### config.mk
export PLATFORM = ihp-sg13g2
export DESIGN_NAME = watchdog_supervisor
export DESIGN_NICKNAME = d
export VERILOG_FILES = /design/src/rtl/watchdog_supervisor.sv
export SDC_FILE = /design/constraint.sdc
export NUM_CORES = 1
export LEC_CHECK = 0
export ABC_AREA = 1
export BUFFER_PORTS_ARGS = -buffer_cell sg13g2_buf_2
export CAP_MARGIN = 40
export CORE_MARGIN = 20
export CORE_UTILIZATION = 59
export DETAILED_ROUTE_END_ITERATION = 12
export PLACE_DENSITY = 0.82
export SYNTH_ARGS = -nofsm -noshare
export SYNTH_HDL_FRONTEND = slang
export SYNTH_SLANG_ARGS = --single-unit
### constraint.sdc
create_clock -name clk -period 2 [get_ports clk]
set_input_delay 0.4 -clock clk [delete_from_list [all_inputs] [get_ports clk]]
set_output_delay 0.4 -clock clk [all_outputs]
set_load 0.03 [all_outputs]
### src/rtl/watchdog_supervisor.sv
// Watchdog supervisor: runs a timeout window that every requester selected in
// req_mask must check in to once per window. Simultaneous kicks are serialized
// by a round-robin arbiter. A missed window raises warn_irq and opens a grace
// window; a missed grace window drives sys_rst_req for RST_PULSE cycles.
//
// Ports:
//   clk, reset    system clock, synchronous active-high reset
//   en            enable; arming happens on its rising edge while IDLE
//   req_mask      requesters that must check in each window
//   kick          per-requester kick, held high until acknowledged
//   kick_ack      one-hot grant, one cycle; check-in recorded that cycle
//   warn_irq      one-cycle pulse in the cycle the timeout window expires
//   sys_rst_req   high while in RESET_REQ (RST_PULSE cycles)
//   missing       req_mask & ~checkin, captured on WARN entry
//   expire_count  saturating count of WARN entries
//   state         0=IDLE 1=ARMED 2=WARN 3=RESET_REQ
module watchdog_supervisor #(
  parameter int unsigned NREQ           = 4,
  parameter int unsigned TIMEOUT_CYCLES = 150000,
  parameter int unsigned GRACE_CYCLES   = 50000,
  parameter int unsigned RST_PULSE      = 16,
  parameter int unsigned CW             = 32
) (
  input  logic            clk,
  input  logic            reset,
  input  logic            en,
  input  logic [NREQ-1:0] req_mask,
  input  logic [NREQ-1:0] kick,
  output logic [NREQ-1:0] kick_ack,
  output logic            warn_irq,
  output logic            sys_rst_req,
  output logic [NREQ-1:0] missing,
  output logic [7:0]      expire_count,
  output logic [1:0]      state
);

  localparam int unsigned   RRW        = $clog2(NREQ);
  localparam logic [CW-1:0] TC_TIMEOUT = CW'(TIMEOUT_CYCLES - 1);
  localparam logic [CW-1:0] TC_GRACE   = CW'(GRACE_CYCLES - 1);
  localparam logic [CW-1:0] TC_PULSE   = CW'(RST_PULSE - 1);

  typedef enum logic [1:0] {
    IDLE      = 2'd0,
    ARMED     = 2'd1,
    WARN      = 2'd2,
    RESET_REQ = 2'd3
  } state_t;

  state_t          st, st_nx;
  logic [CW-1:0]   cnt, cnt_nx;
  logic [NREQ-1:0] checkin, checkin_nx;
  logic [NREQ-1:0] missing_nx;
  logic [NREQ-1:0] grant;
  logic [NREQ-1:0] have;
  logic [RRW-1:0]  rr, rr_nx, grant_idx;
  logic [7:0]      expire_nx;
  logic            en_q;
  logic            found;
  logic            complete;

  // Round-robin search from rr+1: first scan indices above rr, then wrap to
  // indices at or below rr. Equivalent to a modulo walk without a divider.
  always_comb begin
    grant     = '0;
    grant_idx = rr;
    found     = 1'b0;
    if (st == ARMED || st == WARN) begin
      for (int unsigned j = 0; j < NREQ; j++) begin
        if (!found && kick[j] && (j > 32'(rr))) begin
          found     = 1'b1;
          grant[j]  = 1'b1;
          grant_idx = RRW'(j);
        end
      end
      for (int unsigned j = 0; j < NREQ; j++) begin
        if (!found && kick[j] && (j <= 32'(rr))) begin
          found     = 1'b1;
          grant[j]  = 1'b1;
          grant_idx = RRW'(j);
        end
      end
    end
  end

  always_comb begin
    st_nx      = st;
    cnt_nx     = cnt;
    checkin_nx = checkin;
    missing_nx = missing;
    expire_nx  = expire_count;
    rr_nx      = found ? grant_idx : rr;
    warn_irq   = 1'b0;
    // The grant of this cycle counts toward completion immediately, so a
    // check-in on the terminal count beats expiry.
    have       = checkin | (grant & req_mask);
    complete   = ((have & req_mask) == req_mask);

    unique case (st)
      IDLE: begin
        if (en && !en_q) begin
          st_nx      = ARMED;
          cnt_nx     = '0;
          checkin_nx = '0;
        end
      end
      ARMED, WARN: begin
        if (!en) begin
          st_nx      = IDLE;
          cnt_nx     = '0;
          checkin_nx = '0;
        end else if (complete) begin
          st_nx      = ARMED;
          cnt_nx     = '0;
          checkin_nx = '0;
          if (st == WARN) missing_nx = '0;
        end else if (cnt == ((st == ARMED) ? TC_TIMEOUT : TC_GRACE)) begin
          cnt_nx     = '0;
          checkin_nx = have;
          if (st == ARMED) begin
            st_nx      = WARN;
            warn_irq   = 1'b1;
            missing_nx = req_mask & ~have;
            if (expire_count != 8'hFF) expire_nx = expire_count + 8'd1;
          end else begin
            st_nx = RESET_REQ;
          end
        end else begin
          cnt_nx     = cnt + CW'(1);
          checkin_nx = have;
        end
      end
      RESET_REQ: begin
        if (cnt == TC_PULSE) begin
          st_nx      = IDLE;
          cnt_nx     = '0;
          checkin_nx = '0;
        end else begin
          cnt_nx = cnt + CW'(1);
        end
      end
      default: st_nx = IDLE;
    endcase
  end

  always_ff @(posedge clk) begin
    if (reset) begin
      st           <= IDLE;
      cnt          <= '0;
      checkin      <= '0;
      rr           <= '0;
      en_q         <= 1'b0;
      missing      <= '0;
      expire_count <= '0;
    end else begin
      st           <= st_nx;
      cnt          <= cnt_nx;
      checkin      <= checkin_nx;
      rr           <= rr_nx;
      en_q         <= en;
      missing      <= missing_nx;
      expire_count <= expire_nx;
    end
  end

  assign kick_ack    = grant;
  assign sys_rst_req = (st == RESET_REQ);
  assign state       = st;

endmodule

==> impl_metrics.csv, run 1 <==
group,metric,value,unit
clock_tree,path_clk_slew,0.05,ns
synth,netlist_top_cells_count,"dfrbpq_1, nand2_1, nor2_1",
job,maxCapViolCount,0,
cells_and_area,layout-drive-gt1-share,16.9,%
worst_setup_path,cp-endpoint,"warn_irq",
route,viasPerCell,5.48,
cells_and_area,postLayoutCoreUtil,73.4,%
worst_setup_path,ff2ff_setup_slack,0.19,ns
route,num_vias,2630,
worst_setup_path,cp.required,1.60,ns
cells_and_area,diodes,0,
cells_and_area,area.sequential,2600,um^2
global_routing,gr-total-overflow,0,
synth,syn_area_per_cell,14.6,um^2
timing,slew_headroom,88.7,%
floorplan,start_util,62.8,%
global_routing,grt_max_degree,9,
clock_tree,cts_tree,"built",
route,drtIter0Drc,152,
placed_design,placed_cell_area,6120,um^2
timing,fanout_violations,0,
route,wl_per_cell,19.1,um
placed_design,gp_congestion,0.453,
route,firstDrtPassIters,4,
global_routing,track_usage,7.09,%
floorplan,io_pins,31,
cells_and_area,syn_to_final_growth,16.9,%
synth,yosysTopAreaCellShare,47.7,%
floorplan,std_cell_rows,24,
worst_setup_path,path_max_fanout,5,
timing,finClkSkew,0.00613,ns
clock_tree,cts.sinks,53,
global_routing,grt_pass1_vias,2560,
floorplan,core,8670,um^2
clock_tree,cts_buffer_depth,2,
floorplan,dieArea,18500,um^2
worst_setup_path,worstSetupEndpointType,"output port",
clock_tree,htree_levels,3,
floorplan,n_tap_cell,0,
worst_setup_path,path_class,"register to output port",
clock_tree,clk_latency,0.23,ns
synth,ys_seq_area_share,47.7,%
synth,synthTopCellsByArea,"dfrbpq_1, nand2_1, nor2_1, a21oi_1, nand3_1",
timing,worstMarginPinSlew,0.282,ns
floorplan,die_w,136,um
timing,whs,0.299,ns
placed_design,dp_hpwl,7280,um
global_routing,grt_pass1_wl,14900,um
clock_tree,root_buffer,"buf_4",
timing,maxSlewViolCount,0,
timing,finalCritPeriodShare,94.9,%
worst_setup_path,timing.rr.start,"state[0]",
hold_path,holdCritPathClass,"register to register",
cells_and_area,fillCellCount,423,
pwr,ir_drop,3750,uV
route,drt-total-wl,9170,um
synth,synth.distinct_cells,30,
worst_setup_path,start_kind,"register",
cells_and_area,multi_input_area,2570,um^2
cells_and_area,layout.nets,490,
timing,hold_violations,0,
clock_tree,numCtsBuffers,9,
timing,clock.fmax,0.527,GHz
cells_and_area,finish.instance_area,6360,um^2
synth,ys_seq_elements,53,
global_routing,antenna_found_initial,0,
status,outcome,"completed",
placed_design,port_buffers,30,
route,drc,0,
pwr,p_leak,169,nW
synth,synth_top_area_cell,"dfrbpq_1",
synth,synth_warnings,1,
worst_setup_path,rr_endpoint,"cnt[24]",
worst_setup_path,crit_arrival,1.50,ns
synth,yosysMostFrequentCell,"dfrbpq_1",
floorplan,fp.dieH,136,um
route,ant_nets,0,
synth,ys.flop_type,"dfrbpq_1",
worst_setup_path,rr_worst_depth,16,
pwr,p_per_area,390,nW/um^2
worst_setup_path,startpoint,"state[1]",
timing,fin_crit,1.90,ns
synth,synth_area,5440,um^2
synth,syn_inst,372,
timing,finalSetupViolCount,0,
-- report_power, final --
group / internal (mW) / total [mW] / switching (mW)
clock network: 0.171 / 0.389 / 0.218
logic: 0.186 / 0.560 / 0.374
registers: 1.50 / 1.53 / 0.0262
-- state kept, by name (all words and copies together), names as in the netlist --
name and flops:
state 2, en_q 1, cnt 32, rr 2
checkin 4, expire_count 8, missing 4
-- logic make-up after synthesis --
| logic type | share of synthesized area (%) |
|---|---|
| buffers and inverters | 5.40 |
| DFF | 47.7 |
| AOI/OAI and AO/OA | 7.54 |
| xor gates and xnor gates | 5.07 |
| and+or+nand+nor | 34.1 |
| other | 0.133 |
-- worst max-delay path, cell delays in order, from the launching register on --
cell	delay, ns
dfrbpq_2	0.23
nor2b_2	0.07
buf_1	0.08
nor2_1	0.06
nand3_1	0.08
o21ai_1	0.10
nand3_1	0.12
or2_1	0.15
nor2_1	0.07
nand3_1	0.12
inv_1	0.07
buf_4	0.12
-- layout by cell type, fill, tap and decap left out, types with 8 or more instances in the layout --
| master | netlist | routed |
|---|---|---|
| tiehi | 1 | 53 |
| a21oi_1 | 33 | 32 |
| nand3_1 | 25 | 25 |
| buf_4 | 0 | 10 |
| xnor2_1 | 13 | 13 |
| dfrbpq_1 | 53 | 51 |
| buf_1 | 3 | 15 |
| nor2_1 | 46 | 45 |
| nor2_2 | 16 | 17 |
| inv_1 | 40 | 43 |
| o21ai_1 | 8 | 8 |
| nor2b_2 | 8 | 8 |
| nor3_1 | 16 | 16 |
| buf_2 | 0 | 32 |
| nand2_1 | 50 | 49 |
| nand4_1 | 9 | 9 |
| nand2b_1 | 12 | 12 |
| nor2b_1 | 9 | 9 |
-- final cells by class --
type	instances	share of cell area (%)
sequential	53	40.9
inverter	41	3.54
timing repair buffer	49	6.88
multi-input combinational	272	40.3
clock inverter	3	0.257
tie	53	6.05
clock buffer	9	2.05
-- worst min-delay path by stage --
stage | from | end | slack, ns | cells past startpoint
2_1_floorplan | checkin[0] | checkin[0] | 0.26 | 2
3_3_place_gp | checkin[3] | checkin[3] | 0.28 | 2
3_5_place_dp | checkin[0] | checkin[0] | 0.29 | 2
4_1_cts | checkin[0] | checkin[0] | 0.30 | 2
5_1_grt | checkin[1] | checkin[1] | 0.32 | 2
6_report | checkin[1] | checkin[1] | 0.30 | 2
-- repair_timing --
| item | CTS | global route |
|---|---|---|
| pin swaps | 1 | 6 |
| hold buffers | 0 | 0 |
| endpoints found under the setup margin | 1 | 1 |
| resized for setup | 0 | 7 |
| setup buffers | 1 | 7 |
| endpoints found under the hold margin | 0 | 0 |
-- through the flow --
stage                     cells  power [mW]  setup WS (ns)  TNS [ns]
after floorplan             424        1.93          0.292         0
final                       480        2.48          0.102         0
after detailed placement    460        2.07         0.0889         0
after global routing        480        2.60       -0.00829  -0.00829
after CTS                   473        2.46         0.0733         0
after global placement      460        2.06          0.151         0
-- metal layers --
metal | GRT usage [%] | vias to the layer above | routed length (um)
Metal2 | 19.5 | 1129 | 4930
Metal3 | 10.1 | 78 | 3780
Metal4 | 0 | 5 | 409
Metal1 | - | 1418 | -
Metal5 | 0 | - | 43
(Power assumes the default switching activity.)
==> inputs of run 2 (changes only) <==
--- a/config.mk
+++ b/config.mk
@@ -5,13 +5,14 @@
 export SDC_FILE = /design/constraint.sdc
 export NUM_CORES = 1
 export LEC_CHECK = 0
-export ABC_AREA = 1
 export BUFFER_PORTS_ARGS = -buffer_cell sg13g2_buf_2
 export CAP_MARGIN = 40
 export CORE_MARGIN = 20
 export CORE_UTILIZATION = 59
+export CTS_BUF_LIST = sg13g2_buf_16
+export CTS_CLUSTER_SIZE = 5
 export DETAILED_ROUTE_END_ITERATION = 12
-export PLACE_DENSITY = 0.82
+export PLACE_DENSITY = 0.81
 export SYNTH_ARGS = -nofsm -noshare
 export SYNTH_HDL_FRONTEND = slang
 export SYNTH_SLANG_ARGS = --single-unit
==> impl_metrics.csv, run 2 <==
group,metric,value,unit
status,outcome,"completed",
worst_setup_path,worstSetupEndpointType,"output port",
hold_path,hold_path_depth,2,
cells_and_area,largest_reg_flops,32,
timing,slew_headroom,86.6,%
cells_and_area,layout.nets,453,
timing,fanout_violations,0,
synth,ys_seq_elements,53,
global_routing,antenna_found_initial,0,
clock_tree,cts_hold_buf,0,
synth,synthTopCellsByArea,"dfrbpq_1, nor2_1, xor2_1, nand2_1, xnor2_1",
route,drtIter0Drc,166,
timing,clock.fmax,0.564,GHz
synth,syn_inst,345,
placed_design,dp_hpwl,7070,um
pwr,p_total,3.01,mW
floorplan,die_w,137,um
hold_path,holdCritPathClass,"register to register",
timing,tns,0,ns
pwr,p_leak,170,nW
synth,yosysTopAreaCellShare,46.7,%
worst_setup_path,start_kind,"input port",
pwr,ir_drop,9120,uV
floorplan,std_cell_rows,24,
clock_tree,htree_levels,3,
job,maxCapViolCount,0,
global_routing,track_usage,7.03,%
cells_and_area,reg_top3,"cnt (32), expire_count (8)",
clock_tree,cts_tree,"built",
timing,rsz0062_at_grt,"no",
floorplan,n_tap_cell,0,
worst_setup_path,cp.required,1.60,ns
route,drc,0,
global_routing,gr-total-overflow,0,
synth,syn_area_per_cell,16.1,um^2
synth,netlist_top_cells_count,"nor2_1, dfrbpq_1, nand2_1",
timing,worstMarginPinSlew,0.337,ns
route,ant_nets,0,
route,viasPerCell,5.65,
placed_design,port_buffers,30,
clock_tree,cts_buffer_depth,2,
cells_and_area,fillCellCount,388,
route,wl_metal2,5020,um
timing,fin_crit,1.77,ns
synth,synth.distinct_cells,35,
floorplan,fp.dieH,137,um
pwr,p_per_area,455,nW/um^2
synth,yosysMostFrequentCell,"nor2_1",
floorplan,io_pins,31,
route,wl_per_cell,21.0,um
synth,synth_area,5560,um^2
route,metal3_length,4070,um
worst_setup_path,rr_worst_depth,9,
worst_setup_path,crit_arrival,1.37,ns
global_routing,grt_pass1_vias,2579,
synth,ys.flop_type,"dfrbpq_1",
route,drt-total-wl,9300,um
global_routing,grt_max_degree,9,
timing,finalCritPeriodShare,88.7,%
timing,finalSetupViolCount,0,
clock_tree,cts.sinks,53,
timing,hold_violations,0,
worst_setup_path,path_class,"input port to output port",
clock_tree,clk_latency,0.16,ns
cells_and_area,layout_commonest_cell,"nor2_1",
synth,synth_top_area_cell,"dfrbpq_1",
timing,finClkSkew,0.00297,ns
clock_tree,root_buffer,"buf_16",
synth,ys_seq_area_share,46.7,%
clock_tree,path_clk_slew,0.02,ns
cells_and_area,layout-drive-gt1-share,12.0,%
placed_design,gp_congestion,0.509,
floorplan,core,8750,um^2
synth,synth_warnings,1,
global_routing,grt_pass1_wl,15400,um
route,firstDrtPassIters,4,
route,num_vias,2503,
cells_and_area,largest-register,"cnt",
route,metal4_length,202,um
clock_tree,numCtsBuffers,9,
worst_setup_path,path_max_fanout,8,
timing,whs,0.281,ns
cells_and_area,diodes,0,
cells_and_area,syn_to_final_growth,18.9,%
floorplan,dieArea,18800,um^2
floorplan,start_util,63.6,%
timing,maxSlewViolCount,0,
cells_and_area,layout_common_cells,"nor2_1, dfrbpq_1, tiehi",
[run 2: cell types whose count changed after synthesis, sizes merged, moves of 5 or more]
cell	delta
nor3	-6
buf	+8
mux2	+9
a21oi	-17
xor2	+16
nand3	-10
and4	+6
and2	+11
nand2	-25
nand2b	-5
inv	-30
[run 2: timing repair]
action,CTS,global route
gates resized for setup,0,0
setup buffers,0,2
setup endpoints to repair,0,8
[run 2: metal layers]
layer / track usage, % / share of wire, % / vias up
Metal1: - / - / 1358
Metal2: 18.1 / 54 / 1102
Metal3: 10.9 / 44 / 39
Metal4: 0 / 2.2 / 4
Metal5: 0 / 0.12 / -
[run 2: cell type report]
cell class                 instances  area (um^2)  area share [%]
sequential                        53         2600            39.2
clock inverter                     3         16.3           0.247
inverter                          11         59.9           0.905
timing repair buffer              47          406            6.14
multi-input combinational        267         2740            41.5
clock buffer                       9          408            6.17
tie                               53          385            5.81
[run 2: cells by family after synthesis]
group,after synthesis,share of synthesized area (%)
compound gates,35,6.32
flops,53,46.7
other cells,1,0.130
mux,9,2.97
simple gates,189,31.1
buf+inv,24,3.91
xor+xnor,34,8.87
[run 2: path summary, 6_finish.rpt]
| check | start | end | slack [ns] |
|---|---|---|---|
| hold / removal | checkin[3] | checkin[3] | 0.28 |
| setup / recovery | kick[1] | warn_irq | 0.23 |
| hold reg to reg | checkin[3] | checkin[3] | 0.28 |
| setup reg to reg | state[0] | cnt[2] | 0.24 |
[run 2: stage by stage]
stage	utilization [%]	setup slack, ns	std cells	area, um^2
after floorplan	-	0.119	397	5940
after global placement	70.5	0.0887	429	6170
after detailed placement	70.5	0.0271	429	6170
after CTS	75.4	0.0532	441	6600
after global routing	75.6	0.101	443	6620
final	75.6	0.227	443	6620
[run 2: worst max-delay path: stages]
cell      delay (ns)
buf_2           0.08
nand2b_1        0.08
a221oi_1        0.14
nor3_1          0.08
nand2b_2        0.19
a21oi_1         0.14
and3_1          0.15
buf_2           0.12
[run 2: power by group]
part | internal [mW] | switching (mW) | total, mW
Combinational | 0.179 | 0.322 | 0.501
Clock | 0.658 | 0.301 | 0.959
Sequential | 1.51 | 0.0408 | 1.55
==> inputs of run 3 (changes only) <==
--- a/config.mk
+++ b/config.mk
@@ -7,7 +7,6 @@
 export LEC_CHECK = 0
 export BUFFER_PORTS_ARGS = -buffer_cell sg13g2_buf_2
 export CAP_MARGIN = 40
-export CORE_MARGIN = 20
 export CORE_UTILIZATION = 59
 export CTS_BUF_LIST = sg13g2_buf_16
 export CTS_CLUSTER_SIZE = 5
==> impl_metrics.csv, run 3 (same netlist as run 2, synthesis figures left out) <==
group,metric,value,unit
status,outcome,"completed",
floorplan,n_tap_cell,0,
worst_setup_path,crit_chain,"xor2_1, and3_1, a22oi_1, a221oi_1, a21oi_2, and3_1, buf_2",
clock_tree,cts_buffer_depth,2,
placed_design,port_buffers,30,
cells_and_area,layout.nets,454,
clock_tree,htree_levels,3,
pwr,combPwrFrac,17.4,%
hold_path,holdCritPathClass,"register to register",
worst_setup_path,crit_arrival,1.44,ns
floorplan,std_cell_rows,25,
floorplan,io_pins,31,
route,firstDrtPassIters,4,
job,maxCapViolCount,0,
hold_path,hp-start,"checkin[2]",
global_routing,grt_pass1_vias,2523,
timing,whs,0.279,ns
timing,maxSlewViolCount,0,
floorplan,die_w,132,um
hold_path,hold_path_depth,2,
timing,clock.fmax,0.542,GHz
pwr,intPower,2.38,mW
pwr,power.clock.fraction,31.5,%
timing,fin_crit,1.84,ns
cells_and_area,finish.instance_area,6650,um^2
cells_and_area,diodes,0,
cells_and_area,layout_commonest_cell,"nor2_1",
timing,finClkSkew,0.00698,ns
route,drc,0,
worst_setup_path,start_kind,"register",
route,metal3_length,3860,um
pwr,seq_power_share,51.2,%
global_routing,antenna_found_initial,0,
timing,worstMarginPinSlew,0.331,ns
timing,slew_headroom,86.8,%
route,drt-total-wl,9240,um
worst_setup_path,rr_endpoint,"cnt[9]",
worst_setup_path,worstSetupEndpointType,"output port",
clock_tree,clk_latency,0.17,ns
timing,finalCritPeriodShare,92.2,%
clock_tree,cts.sinks,53,
clock_tree,path_clk_slew,0.02,ns
worst_setup_path,cpPeakStageDelay,0.26,ns
cells_and_area,postLayoutCoreUtil,72.9,%
worst_setup_path,path_class,"register to output port",
worst_setup_path,timing.critical_path.mode_cell,"and3_1",
clock_tree,root_buffer,"buf_16",
worst_setup_path,cp.required,1.60,ns
worst_setup_path,path_max_fanout,8,
worst_setup_path,cpMaxStageDelayCell,"dfrbpq_1",
placed_design,place_inst,430,
route,metal4_length,306,um
worst_setup_path,timing.rr.start,"state[0]",
cells_and_area,reg_top3,"cnt (32), expire_count (8)",
pwr,p_total,3.05,mW
route,wl_metal2,5060,um
worst_setup_path,rr_worst_depth,9,
floorplan,core,9120,um^2
route,ant_nets,0,
placed_design,dp_hpwl,7140,um
route,drtIter0Drc,191,
route,wl_per_cell,20.8,um
clock_tree,cts_hold_buf,0,
cells_and_area,largest_reg_flops,32,
cells_and_area,final_cells,444,
floorplan,start_util,61.0,%
timing,fanout_violations,0,
timing,hold_violations,0,
clock_tree,numCtsBuffers,9,
pwr,ir_drop,3430,uV
cells_and_area,syn_to_final_growth,19.5,%
pwr,p_leak,192,nW
route,viasPerCell,5.63,
worst_setup_path,ff2ff_setup_slack,0.21,ns
pwr,swShare,22.0,%
placed_design,placed_cell_area,6210,um^2
floorplan,dieArea,17500,um^2
clock_tree,cts_tree,"built",
cells_and_area,layout_common_cells,"nor2_1, dfrbpq_1, tiehi",
hold_path,hold_end,"checkin[2]",
global_routing,gr-total-overflow,0,
floorplan,fp.dieH,132,um
route,num_vias,2498,
pwr,switching_power,0.669,mW
cells_and_area,largest-register,"cnt",
global_routing,grt_pass1_wl,15100,um
cells_and_area,layout-drive-gt1-share,11.9,%
global_routing,grt_max_degree,9,
timing,finalSetupViolCount,0,
global_routing,track_usage,7.62,%
pwr,p_per_area,458,nW/um^2
placed_design,gp_congestion,0.487,
route,highest-signal-layer,"Metal5",
-- run 3: area by class of cell --
class                           instances  area (um^2)
Multi-Input combinational cell        267         2750
Sequential cell                        53         2600
Fill cell                             419         2470
Timing Repair Buffer                   48          435
Clock buffer                            9          408
Tie cell                               53          385
Inverter                               11         59.9
Clock inverter                          3         16.3
-- run 3: how the worst max path moves through the flow --
stage                         from  endpoint  slack, ns  cells past startpoint
after CTS                 state[0]  warn_irq       0.06                      7
after detailed placement   kick[2]   cnt[17]       0.18                     10
after floorplan            kick[1]  warn_irq       0.12                      6
after global placement     kick[1]  warn_irq       0.20                      8
after global routing      state[0]  warn_irq     -0.004                      7
final                     state[0]  warn_irq       0.16                      7
-- run 3: per-stage QoR --
stage          setup WS [ns]  setup TNS [ns]
2_1_floorplan          0.119               0
3_5_place_dp           0.177               0
6_report               0.156               0
5_1_grt             -0.00354        -0.00354
4_1_cts               0.0609               0
3_3_place_gp           0.203               0
-- run 3: repair_timing --
item | in CTS | in global routing
endpoints found under the setup margin | 0 | 4
resized for setup | 0 | 1
setup buffers | 0 | 2
-- run 3: metal layers --
layer,up-vias,track usage [%]
Metal2,1081,21.0
Metal4,2,0
Metal5,-,0
Metal3,50,10.8
Metal1,1365,-
-- run 3: power groups by stage --
stage | sequential [mW] | combinational, mW | clock [mW]
6_report | 1.56 | 0.529 | 0.959
5_1_grt | 1.57 | 0.585 | 1.02
4_1_cts | 1.56 | 0.511 | 0.980
3_5_place_dp | 1.57 | 0.508 | 0
3_3_place_gp | 1.57 | 0.505 | 0
2_1_floorplan | 1.57 | 0.379 | 0
-- run 3: worst max-delay path, delay by kind of cell, from the launching register on --
kind / cells / cell delay (ns)
AOI/OAI and AO/OA: 3 / 0.43
and+or+nand+nor: 2 / 0.28
DFF: 1 / 0.26
xor gates and xnor gates: 1 / 0.22
buffers and inverters: 1 / 0.11
